[config.mk]
export PLATFORM = asap7
export DESIGN_NAME = instruction_fetch
export DESIGN_NICKNAME = d
export VERILOG_FILES = /design/src/rtl/instruction_fetch.sv
export SDC_FILE = /design/constraint.sdc
export NUM_CORES = 1
export LEC_CHECK = 0
export BUFFER_PORTS_ARGS = -buffer_cell BUFx2_ASAP7_75t_R
export CORE_MARGIN = 2
export CORE_UTILIZATION = 25
export CORNER = TC
export CTS_BUF_LIST = BUFx2_ASAP7_75t_R BUFx4_ASAP7_75t_R BUFx8_ASAP7_75t_R
export DETAILED_ROUTE_END_ITERATION = 6
export PLACE_DENSITY = 0.44
export SLEW_MARGIN = 20
export SYNTH_ARGS = -nofsm -noshare
export SYNTH_HDL_FRONTEND = slang
export SYNTH_SLANG_ARGS = --single-unit
[constraint.sdc]
# times in ps, capacitances in fF
create_clock -name CLK -period 400 [get_ports CLK]
set_clock_uncertainty 15 [all_clocks]
set_input_delay 20 -clock CLK [delete_from_list [all_inputs] [get_ports CLK]]
set_output_delay 20 -clock CLK [all_outputs]
set_load 2 [all_outputs]
[src/rtl/instruction_fetch.sv]
// Instruction fetch stage: PC sequencing, one-deep hold buffer for decode stalls, redirect flush.
// Optional misaligned-redirect pulse enabled by defining FETCH_MISALIGN_CHECK_EN.
module instruction_fetch #(
  parameter logic [31:0] RESET_VECTOR = 32'h0000_0000
) (
  input  logic        CLK,
  input  logic        RESET,
  output logic [31:0] IMEM_ADDR,
  input  logic [31:0] IMEM_INSTRUCTION,
  input  logic        STALL,
  input  logic        REDIRECT,
  input  logic [31:0] REDIRECT_PC,
  output logic [31:0] IF_INSTR,
  output logic [31:0] IF_PC,
  output logic        IF_VALID,
  output logic        MISALIGN_ERR
);

  logic [31:0] pc_q,         pc_d;
  logic        resp_valid_q, resp_valid_d;
  logic [31:0] resp_pc_q,    resp_pc_d;
  logic        hold_valid_q, hold_valid_d;
  logic [31:0] hold_instr_q, hold_instr_d;
  logic [31:0] hold_pc_q,    hold_pc_d;

  logic [31:0] redirect_pc_s;
  logic        advance_s;
  logic        out_valid_s;

  // Redirect targets are forced to a word boundary; the low bits only feed the optional check.
  assign redirect_pc_s = REDIRECT_PC & 32'hFFFF_FFFC;

  // PC may advance when decode is taking data, or when nothing is fetched or buffered yet.
  assign advance_s = (!STALL) || (!hold_valid_q && !resp_valid_q);

  // Next-state: PC priority, in-flight tracking, hold buffer capture/release.
  always_comb begin
    pc_d         = pc_q;
    resp_pc_d    = pc_q;
    resp_valid_d = !REDIRECT;
    hold_valid_d = hold_valid_q;
    hold_instr_d = hold_instr_q;
    hold_pc_d    = hold_pc_q;
    if (REDIRECT) begin
      pc_d         = redirect_pc_s;
      hold_valid_d = 1'b0;
    end else begin
      if (advance_s) begin
        pc_d = pc_q + 32'd4;
      end else begin
        pc_d = pc_q;
      end
      if (hold_valid_q) begin
        if (!STALL) begin
          hold_valid_d = 1'b0;
        end else begin
          hold_valid_d = 1'b1;
        end
      end else if (STALL && resp_valid_q) begin
        hold_valid_d = 1'b1;
        hold_instr_d = IMEM_INSTRUCTION;
        hold_pc_d    = resp_pc_q;
      end else begin
        hold_valid_d = 1'b0;
      end
    end
  end

  // Fetch state registers.
  always_ff @(posedge CLK or negedge RESET) begin
    if (!RESET) begin
      pc_q         <= RESET_VECTOR;
      resp_valid_q <= 1'b0;
      resp_pc_q    <= 32'h0000_0000;
      hold_valid_q <= 1'b0;
      hold_instr_q <= 32'h0000_0000;
      hold_pc_q    <= 32'h0000_0000;
    end else begin
      pc_q         <= pc_d;
      resp_valid_q <= resp_valid_d;
      resp_pc_q    <= resp_pc_d;
      hold_valid_q <= hold_valid_d;
      hold_instr_q <= hold_instr_d;
      hold_pc_q    <= hold_pc_d;
    end
  end

  assign IMEM_ADDR   = pc_q;
  assign out_valid_s = !REDIRECT && (hold_valid_q || resp_valid_q);

  // Output mux: buffered entry wins; zero payload whenever not valid.
  always_comb begin
    IF_VALID = out_valid_s;
    IF_INSTR = 32'h0000_0000;
    IF_PC    = 32'h0000_0000;
    if (out_valid_s) begin
      if (hold_valid_q) begin
        IF_INSTR = hold_instr_q;
        IF_PC    = hold_pc_q;
      end else begin
        IF_INSTR = IMEM_INSTRUCTION;
        IF_PC    = resp_pc_q;
      end
    end else begin
      IF_INSTR = 32'h0000_0000;
      IF_PC    = 32'h0000_0000;
    end
  end

`ifdef FETCH_MISALIGN_CHECK_EN
  logic misalign_q, misalign_d;

  assign misalign_d = REDIRECT && (REDIRECT_PC[1:0] != 2'b00);

  // One-cycle pulse after a redirect whose target was not word aligned.
  always_ff @(posedge CLK or negedge RESET) begin
    if (!RESET) begin
      misalign_q <= 1'b0;
    end else begin
      misalign_q <= misalign_d;
    end
  end

  assign MISALIGN_ERR = misalign_q;
`else
  assign MISALIGN_ERR = 1'b0;
`endif

endmodule

---- Word-level counts from Yosys, hierarchy flattened ----
Cells that the tools add are included.
word-level totals
  register bits after elaboration ......... 130
cells by class
  add/subtract/negate cells ............... 1
  multiplexer cells ....................... 10
  bitwise operators ....................... 2
  reduce and logical (&&, ||, !) cells .... 11
operators by type and width
  cell                                                              number
  32-bit 2-to-1 mux                                                 6
  32-bit by 3-bit adder with 32-bit output (second input constant)  1
  1-bit zero test                                                   4
  1-bit 2-to-1 mux                                                  4
  1-bit logical AND                                                 3
  3-bit AND reduction                                               1
  1-bit logical OR                                                  2
  1-bit inverter                                                    2
  2-bit nonzero test                                                1

---- Depth between registers and ports, before layout ----
Gate-level depths: netlist of run 1.
  word-level depth ........................ 5
  gate-level depth with buffers ........... 9
  mapped depth without buffers ............ 6

---- Worst setup path after synthesis of run 1 ----
Ideal clock, no wire load.
  path type ............................... reg2reg
  start point ............................. reg pc_q[7] (netlist: IMEM_ADDR[7])
  end point ............................... reg pc_q[20] (netlist: IMEM_ADDR[20])
  setup time .............................. 8.5 ps
  arrival ................................. 327.0 ps
  data required time ...................... 376.5 ps
  setup slack ............................. 49.4 ps
  cell stages (with the launch flop) ...... 8
  path through ............................ DFFASRHQNx1 > OR4x1 > OR4x1 > BUFx6f > OR4x1 > BUFx6f > OR5x1 > OA211x2
on the way
  cells in the longest elaborated chain, start to end .. 3
RTL lines
  element                                   RTL line  text
  start, declared                           19        logic [31:0] pc_q, pc_d;
  start signal, assigned                    79        pc_q <= pc_d;
  32-bit by 3-bit adder with 32-bit output  49        pc_d = pc_q + 32'd4;
  32-bit 2-to-1 mux                         48        if (advance_s) begin
  32-bit 2-to-1 mux                         44        if (REDIRECT) begin
No other way between the ends. The select of a mux whose other input is x is not followed.
A chain may end at the register's enable or synchronous reset.

---- Worst setup path after layout of run 1 ----
  start point ............................. reg hold_valid_q
  end point ............................... out IF_INSTR[8]
on the way
  cells in the longest elaborated chain, start to end .. 3
RTL lines
  element                 RTL line  text
  start, declared         22        logic hold_valid_q, hold_valid_d;
  start signal, assigned  82        hold_valid_q <= hold_valid_d;
  1-bit logical OR        89        assign out_valid_s = !REDIRECT && (hold_valid_q || resp_valid_q);
  1-bit logical AND       89
  32-bit 2-to-1 mux *     96        if (out_valid_s) begin
  end, declared           13        output logic [31:0] IF_INSTR,
Every way passes the cells marked *; elsewhere a longest branch is shown, timed or not.

==> impl_metrics.tcl, run 1 <==
set metrics [dict create \
    status "finished clean" \
    synth_area_per_cell_um2 0.144 \
    ys_ff_latch 124 \
    cts_buffers 17 \
    clk_path_buf_depth 2 \
    area_growth_pct 41.4 \
    synthCells 669 \
    hpwl_um 1840 \
    clk_pin_slew_worst_paths_ps 16 \
    peakVddDrop_uv 2420 \
    min_period_ps 388 \
    wl_per_cell_um 2.11 \
    synth_top_area_share_pct 48.8 \
    netlist_top_cells_area "DFFASRHQNx1 (49%), NAND2x1 (9.2%), OA211x2 (8.7%)" \
    placementRows 72 \
    n_antenna_cell 0 \
    power_switching_mw 0.342 \
    cts_tree "done" \
    p_per_area_nw_per_um2 7850 \
    yosys_warnings 1 \
    switching_share_pct 31.9 \
    clkPwrFrac_pct 30.8 \
    dieArea_um2 558 \
    fp.dieH_um 23.6 \
    grt_pass1_vias 7478 \
    drive_gt1_share_pct 48.8 \
    synth_seq_area_share_pct 48.8 \
    grt.overflow.total 0 \
    crit_family "buffers and inverters" \
    start_util_pct 25.3 \
    rsz0062_at_grt "no" \
    place_area_um2 116 \
    grt_usage_pct 6.00 \
    cp-start-kind "flip-flop" \
    synth_ff_type "DFFASRHQNx1" \
    cts_root_buf "BUFx4" \
    endpoint_kind "output pin" \
    dp_cells 1063 \
    pwr-share-seq_pct 40.8 \
    drt_wl_total_um 2780 \
    stdcell_area_um2 136 \
    path_max_fanout 65 \
    cp_slowest_stage_delay_ps 68 \
    hold_class "in -> reg" \
    antenna_left 0 \
    critPathKind "reg -> out" \
    finalSetupTns_ps 0 \
    ioPinCount 166 \
    core_um2 380 \
    cap_violations 0 \
    gp_congestion 0.536 \
    final_cells 1319 \
    grt_pass1_wl_um 4240 \
    portBuffers 158 \
    synth_area_um2 96.3 \
    clock_latency_ps 79 \
    max-slew-margin-rel_pct 33.6 \
    setup_viol 0 \
    arrival_ps 353 \
    vias 8194 \
    nNetsFinal 1230 \
    yosys.area.top_type "DFFASRHQNx1" \
    worstPathCellList "INVx2, BUFx4, NAND2x1, OA211x2, BUFx2" \
    drt_iter0_drc 199 \
    finalCritPeriodShare_pct 97.1 \
    slowest_stage "DFFASRHQNx1" \
    tightest_slew_ps 213 \
    critPathBufInv 3 \
    setup_ws_ps 11.6 \
    ys_types 28 \
    die_w_um 23.6 \
    grt_max_degree 87 \
    viasPerCell 6.21 \
    drc 0 \
    finalCoreUtilization_pct 35.8 \
    intPower_mw 0.728 \
    cts.sinks 124 \
    cts-htree-levels 4 \
    ys_async_sr_fraction_pct 100 \
    finalHoldViolCount 0 \
    cp.required_ps 365 \
    fmax_mhz 2570 \
    p_comb_share_pct 28.4 \
    leakagePower_nw 95.9 \
    place_ws_ps 38.4 \
    drtPass1Iterations 4 \
    maxSlewViolCount 0 \
]
layer usage:
| layer | GRT usage (%) | part of all wire, % | routed length, um | vias up |
|---|---|---|---|---|
| M1 | - | - | - | 3157 |
| M3 | 11.3 | 46 | 1280 | 374 |
| M4 | 2.28 | 7.9 | 221 | 92 |
| M7 | 0 | 0 | 0 | - |
| M5 | 1.81 | 3.6 | 101 | 0 |
| M6 | 0 | 0 | 0 | 0 |
| M2 | 14.0 | 42 | 1180 | 4571 |
flip-flops by register name (all words and copies together) (netlist names):
register / flops
hold_instr_q: 32
resp_valid_q: 1
resp_pc_q: 30
IMEM_ADDR: 30
hold_valid_q: 1
hold_pc_q: 30
power groups by stage:
stage,Combinational (mW),Clock [mW],Sequential (mW)
after CTS,0.306,0.339,0.437
after floorplan,0.179,0,0.442
after detailed placement,0.253,0,0.444
final,0.303,0.329,0.437
after global placement,0.253,0,0.443
after global routing,0.323,0.351,0.440
final cells by class:
type,instances,area (um2)
Clock buffer,21,3.50
Clock inverter,11,0.816
Fill cell,1929,244
Inverter,74,3.27
Multi-Input combinational cell,412,41.6
Sequential cell,124,47.0
Tap cell,144,4.20
Tie cell,129,5.64
Timing Repair Buffer,404,30.2
synth_stat cells, types with 6 or more instances:
master,number
OAI21x1,7
OA22x2,12
AND3x1,8
NAND2x1,101
NOR2x1,40
AOI22x1,6
BUFx2,53
AO22x1,8
OR3x1,11
OA21x2,41
DFFASRHQNx1,124
OR2x2,7
OA211x2,72
INVx1,74
AO21x1,51
OR5x1,14
OR4x1,19
worst register-to-register path, stage by stage, from the launching register on:
cell and delay (ps):
DFFASRHQNx1 78, OR4x1 50, OR4x1 58, OR4x1 63, BUFx3 33, OAI22x1 14, BUFx2 25, AOI22x1 10
BUFx2 26
placed cells by master (no fill, tap or decap), types with 8 or more instances in the layout:
cell,count
OA211x2,72
OR3x1,11
BUFx2,382
NOR2x1,40
AND3x1,8
INVx1,72
AO22x1,8
OR4x1,19
OA21x2,41
BUFx3,16
TIEHIx1,124
OR5x1,14
AO21x1,51
NAND2x1,101
DFFASRHQNx1,124
BUFx8,19
OA22x2,12
metrics by stage:
step	power (mW)	hold WS, ps
5_1_grt	1.11	0.0159
3_3_place_gp	0.696	27.6
6_report	1.07	5.25
3_5_place_dp	0.697	27.8
4_1_cts	1.08	-4.86
2_1_floorplan	0.621	-16.2
logic make-up after synthesis:
logic type | synth area share, %
other | 0.0908
buffers and inverters | 7.92
and+or+nand+nor | 19.6
AOI/OAI and AO/OA | 23.6
DFF | 48.8
what timing repair did:
action                     in CTS  in global routing
setup buffers                   0                  0
hold buffers                  220                  4
hold endpoints to repair      102                  7
setup endpoints to repair       0                 58
gates resized for setup         0                  2
worst paths after layout:
kind,cells after the start,slack [ps],from,endpoint
worst max-delay path,5,12,hold_valid_q,IF_INSTR[8]
worst min-delay path,4,5,REDIRECT,resp_valid_q
worst max register to register,8,21,IMEM_ADDR[6],IMEM_ADDR[18]
worst min register to register,1,50,IMEM_ADDR[31],resp_pc_q[31]
max in group asynchronous,6,279,RESET,hold_instr_q[16]
min in group asynchronous,6,16,RESET,hold_pc_q[21]
No activity file was read; power rests on OpenSTA's default activity.
==> run 2, diff against run 1 <==
Settings changed: CORE_ASPECT_RATIO set to 0.7, PLACE_DENSITY 0.44 to 0.45.
Clock period 400 ps to 330 ps, I/O delays scaled along.
==> run 2 against run 1 <==
Total power increased by 25%. Design area increased by 0.92%. Highest routed layer unchanged. Register-to-register slack got worse by 14 ps. Die area increased by 0.45%. Sequential share of layout area decreased by 0.31 points. Critical path type unchanged.
==> impl_metrics.tcl, run 2 (synthesis results as in run 1) <==
set metrics [dict create \
    status "finished clean" \
    placementRows 60 \
    cts_buffers 17 \
    drt_wl_total_um 2870 \
    grt.overflow.total 0 \
    max-slew-margin-rel_pct 55.9 \
    core_um2 379 \
    cap_violations 0 \
    hold_class "in -> reg" \
    largest_reg_flops 32 \
    worst_hold_startpoint "REDIRECT" \
    wl_m4_um 214 \
    drtPass1Iterations 4 \
    drt_iter0_drc 162 \
    final_cells 1278 \
    r2r-start "IMEM_ADDR[23]" \
    viasPerCell 6.49 \
    fp.dieH_um 20.4 \
    cp-start-kind "flip-flop" \
    setup_viol 0 \
    dp_cells 1079 \
    regMostFlops "hold_instr_q" \
    antenna_left 0 \
    die_w_um 27.5 \
    startpoint "hold_valid_q" \
    arrival_ps 293 \
    endpoint_kind "output pin" \
    min_period_ps 325 \
    m2Wirelength_um 1190 \
    stdcell_area_um2 137 \
    nNetsFinal 1213 \
    maxSlewViolCount 0 \
    n_antenna_cell 0 \
    finalSetupTns_ps 0 \
    peakVddDrop_uv 2660 \
    whs_ps 2.37 \
    tightest_slew_ps 141 \
    hpwl_um 2020 \
    cts_tree "done" \
    wl_per_cell_um 2.24 \
    grt_usage_pct 6.00 \
    critPathKind "reg -> out" \
    cts-htree-levels 4 \
    wl_m3_um 1320 \
    drive_gt1_share_pct 48.5 \
    grt_pass1_vias 7516 \
    cts_root_buf "BUFx8" \
    finalHoldViolCount 0 \
    leakagePower_nw 102 \
    place_area_um2 119 \
    grt_max_degree 66 \
    area_growth_pct 42.7 \
    gp_congestion 0.539 \
    finalCoreUtilization_pct 36.3 \
    fmax_mhz 3080 \
    layout_common_cells "BUFx2 (315), DFFASRHQNx1 (124), TIEHIx1 (124)" \
    finalCritPeriodShare_pct 98.4 \
    portBuffers 158 \
    vias 8291 \
    cts.sinks 124 \
    ioPinCount 166 \
    clk_pin_slew_worst_paths_ps 18 \
    dieArea_um2 561 \
    clock_latency_ps 65 \
    p_per_area_nw_per_um2 9700 \
    drc 0 \
    cp.required_ps 299 \
    clk_path_buf_depth 2 \
    rsz0062_at_grt "yes" \
    start_util_pct 25.4 \
    grt_pass1_wl_um 4230 \
    path_max_fanout 31 \
    final_common_cell "BUFx2" \
]
==> run 2: report_power, final <==
group / leakage, nW / total [mW] / internal (mW) / switching [mW]
sequential: 22.3 / 0.525 / 0.474 / 0.0507
clock: 6.13 / 0.427 / 0.204 / 0.223
combinational: 73.7 / 0.382 / 0.199 / 0.182
total: 102 / 1.33 / 0.878 / 0.456
==> run 2: layout make-up <==
type / instances / area (um2)
Tie cell: 129 / 5.64
Timing Repair Buffer: 387 / 30.9
Clock inverter: 15 / 2.26
Clock buffer: 17 / 2.97
Fill cell: 1915 / 241
Inverter: 74 / 3.28
Tap cell: 120 / 3.50
Sequential cell: 124 / 47.0
Multi-Input combinational cell: 412 / 41.9
==> run 2: worst max-delay path, stage by stage, from the launching register on <==
cell         delay [ps]
DFFASRHQNx1          68
INVx2                20
OA21x2               36
BUFx10               35
OA211x2              41
BUFx2                23
==> run 2: what timing repair did <==
action | 4_1_cts | 5_1_grt
setup endpoints to repair | 65 | 55
hold endpoints to repair | 108 | 1
cloned | 0 | 2
setup buffers | 2 | 2
pin swaps | 0 | 8
gates resized for setup | 9 | 17
hold buffers | 160 | 1
==> run 2: layer usage <==
metal / global-route usage [%] / share of wire, % / vias to the layer above
M7: 0 / 0 / -
M6: 0 / 0 / 0
M5: 1.85 / 5.0 / 0
M4: 2.71 / 7.5 / 131
M3: 11.5 / 46 / 408
M2: 13.4 / 42 / 4629
M1: - / - / 3123
==> run 2: path summary, 6_finish.rpt <==
check                                end  slack [ps]  cells after the start
setup reg to reg           IMEM_ADDR[31]           7                      5
hold reg to reg            IMEM_ADDR[11]          45                      1
min in group asynchronous  resp_pc_q[17]           4                      5
max in group asynchronous  IMEM_ADDR[29]         228                      5
hold / removal              resp_valid_q           2                      4
setup / recovery               IF_PC[20]           5                      5
==> run 2: per-stage QoR <==
step,worst slack (ps),total power [mW]
after detailed placement,0.619,0.862
after global routing,-8.84,1.39
final,5.32,1.33
after floorplan,-20.5,0.753
after CTS,2.17,1.34
after global placement,2.71,0.862
==> run 3, diff against run 2 <==
Settings changed: PLACE_DENSITY 0.45 to 0.44.
Clock period 330 ps to 370 ps, I/O delays scaled along.
==> run 3 against run 2 <==
Wire length down 2.6%. Hold slack lost 1.3 ps. Cell count shrank 2.7%. First-iteration DRC count fell by 15%. Clock power down 12%. Register-to-register slack improved by 17 ps. Sequential share of layout area grew 1.3 points. Setup slack gained 10 ps. Sequential cell count unchanged. Combinational power decreased by 16%. Clock-buffer cell count rose by 3. Largest power group unchanged.
==> impl_metrics.tcl, run 3 (synthesis results as in run 1) <==
set metrics [dict create \
    worstRegToRegCells 5 \
    drt_iter0_drc 138 \
    clkPwrFrac_pct 32.0 \
    tightest_slew_ps 159 \
    final_cells 1244 \
    r2r_end "IMEM_ADDR[20]" \
    core_um2 379 \
    max-slew-margin-rel_pct 50.4 \
    p_per_area_nw_per_um2 8800 \
    clock_latency_ps 64 \
    cp.required_ps 337 \
    viasPerCell 6.52 \
    finalCoreUtilization_pct 35.0 \
    endpoint "IF_INSTR[3]" \
    finalCritPeriodShare_pct 95.8 \
    startpoint "hold_valid_q" \
    pwr-share-seq_pct 40.4 \
    status "finished clean" \
    placementRows 60 \
    path_max_fanout 34 \
    setup_viol 0 \
    finalSetupTns_ps 0 \
    cts_tree "done" \
    setup_ws_ps 15.6 \
    critPathKind "reg -> out" \
    grt_pass1_wl_um 4190 \
    critPathBufInv 3 \
    drc 0 \
    largest_reg_flops 32 \
    cp_slowest_stage_delay_ps 69 \
    area_growth_pct 37.6 \
    clk_pin_slew_worst_paths_ps 16 \
    power_switching_mw 0.379 \
    fillCellCount 1931 \
    grt_pass1_vias 7348 \
    maxSlewViolCount 0 \
    fp.dieH_um 20.4 \
    cts_buffers 17 \
    gp_congestion 0.532 \
    cts_post_setup_buffers_inserted 0 \
    start_util_pct 25.4 \
    hpwl_um 1980 \
    cts_root_buf "BUFx8" \
    crit_family "compound AO/OA/AOI/OAI gates" \
    rsz0062_at_grt "no" \
    nNetsFinal 1179 \
    grt.overflow.total 0 \
    vias 8114 \
    wl_per_cell_um 2.24 \
    die_w_um 27.5 \
    antenna_left 0 \
    power_mw 1.17 \
    cts-htree-levels 4 \
    cts.sinks 124 \
    hold_class "in -> async" \
    r2r-start "IMEM_ADDR[2]" \
    layout_common_cells "BUFx2 (314), DFFASRHQNx1 (124), TIEHIx1 (124)" \
    switching_share_pct 32.5 \
    drive_gt1_share_pct 46.4 \
    min_period_ps 354 \
    endpoint_kind "output pin" \
    drt_wl_total_um 2790 \
    r2r_slack_ps 24 \
    cp.depth 5 \
    cp-start-kind "flip-flop" \
    leakagePower_nw 94.4 \
    arrival_ps 321 \
    grt_max_degree 66 \
    peakVddDrop_uv 2610 \
    clk_path_buf_depth 2 \
    slowest_stage "DFFASRHQNx1" \
    drtPass1Iterations 3 \
    p_comb_share_pct 27.6 \
    portBuffers 158 \
    worstPathCellList "INVx2, OA21x2, BUFx3, OA211x2, BUFx2" \
    finalHoldViolCount 0 \
    dp_cells 1054 \
    fmax_mhz 2820 \
    final_common_cell "BUFx2" \
    ioPinCount 166 \
    cap_violations 0 \
    place_ws_ps 28.4 \
    intPower_mw 0.787 \
    grt_usage_pct 5.98 \
    dieArea_um2 561 \
    n_antenna_cell 0 \
    regMostFlops "hold_instr_q" \
]
-- run 3: cell types whose count changed in the layout (fill, tap and decap cells not counted), moves of 2 or more --
cell,change
NAND2x2,-5
BUFx10,-4
BUFx6f,-10
NAND2x1,+5
INVx6,-4
CKINVDCx5p33,-2
BUFx16f,-2
INVx3,+3
BUFx8,+4
BUFx3,-21
-- run 3: final cells by class --
type / count / area, um2 / area share (%)
inverters: 74 / 3.27 / 2.46
clock buffers: 20 / 3.50 / 2.64
multi-input cells: 412 / 41.6 / 31.4
well taps: 120 / 3.50 / 2.64
repair buffers: 353 / 26.9 / 20.3
flip-flops and latches: 124 / 47.0 / 35.5
tie cells: 129 / 5.64 / 4.26
clock inverters: 12 / 1.08 / 0.814
-- run 3: routing by layer --
layer  routed length [um]  vias to the layer above  global-route usage [%]
M2                   1190                     4564                    13.8
M3                   1260                      354                    11.1
M4                    179                      141                    2.44
M7                      0                        -                       0
M6                      0                        0                       0
M5                    158                        0                    2.00
M1                      -                     3055                       -
-- run 3: per-stage QoR --
step	hold WS, ps	instance area [um2]
after global placement	29.1	116
after floorplan	-17.7	102
after CTS	0.976	132
final	1.12	133
after detailed placement	29.0	116
after global routing	1.49	133
-- run 3: what timing repair did --
| action | in CTS | in global routing |
|---|---|---|
| hold buffers | 158 | 0 |
| hold endpoints to repair | 117 | 0 |
| pin swaps | 0 | 0 |
| setup endpoints to repair | 20 | 27 |
-- run 3: worst min-delay path by stage --
stage	from	to	slack, ps	cells after the start
2_1_floorplan	RESET	IMEM_ADDR[10]	-18	0
3_3_place_gp	REDIRECT_PC[6]	IMEM_ADDR[6]	29	3
3_5_place_dp	REDIRECT_PC[6]	IMEM_ADDR[6]	29	3
4_1_cts	RESET	hold_pc_q[5]	1	4
5_1_grt	RESET	hold_pc_q[18]	1	4
6_report	RESET	hold_pc_q[18]	1	4
-- run 3: power groups by stage --
stage	logic (mW)	clock network, mW	registers (mW)
floorplan	0.194	0	0.478
global placement	0.281	0	0.478
detailed placement	0.281	0	0.478
CTS	0.325	0.383	0.471
global route	0.342	0.395	0.475
finish	0.322	0.374	0.471
-- run 3: worst min-delay path, cell delays in order --
cell	delay, ps
BUFx2	13
BUFx2	16
BUFx4	27
BUFx8	35
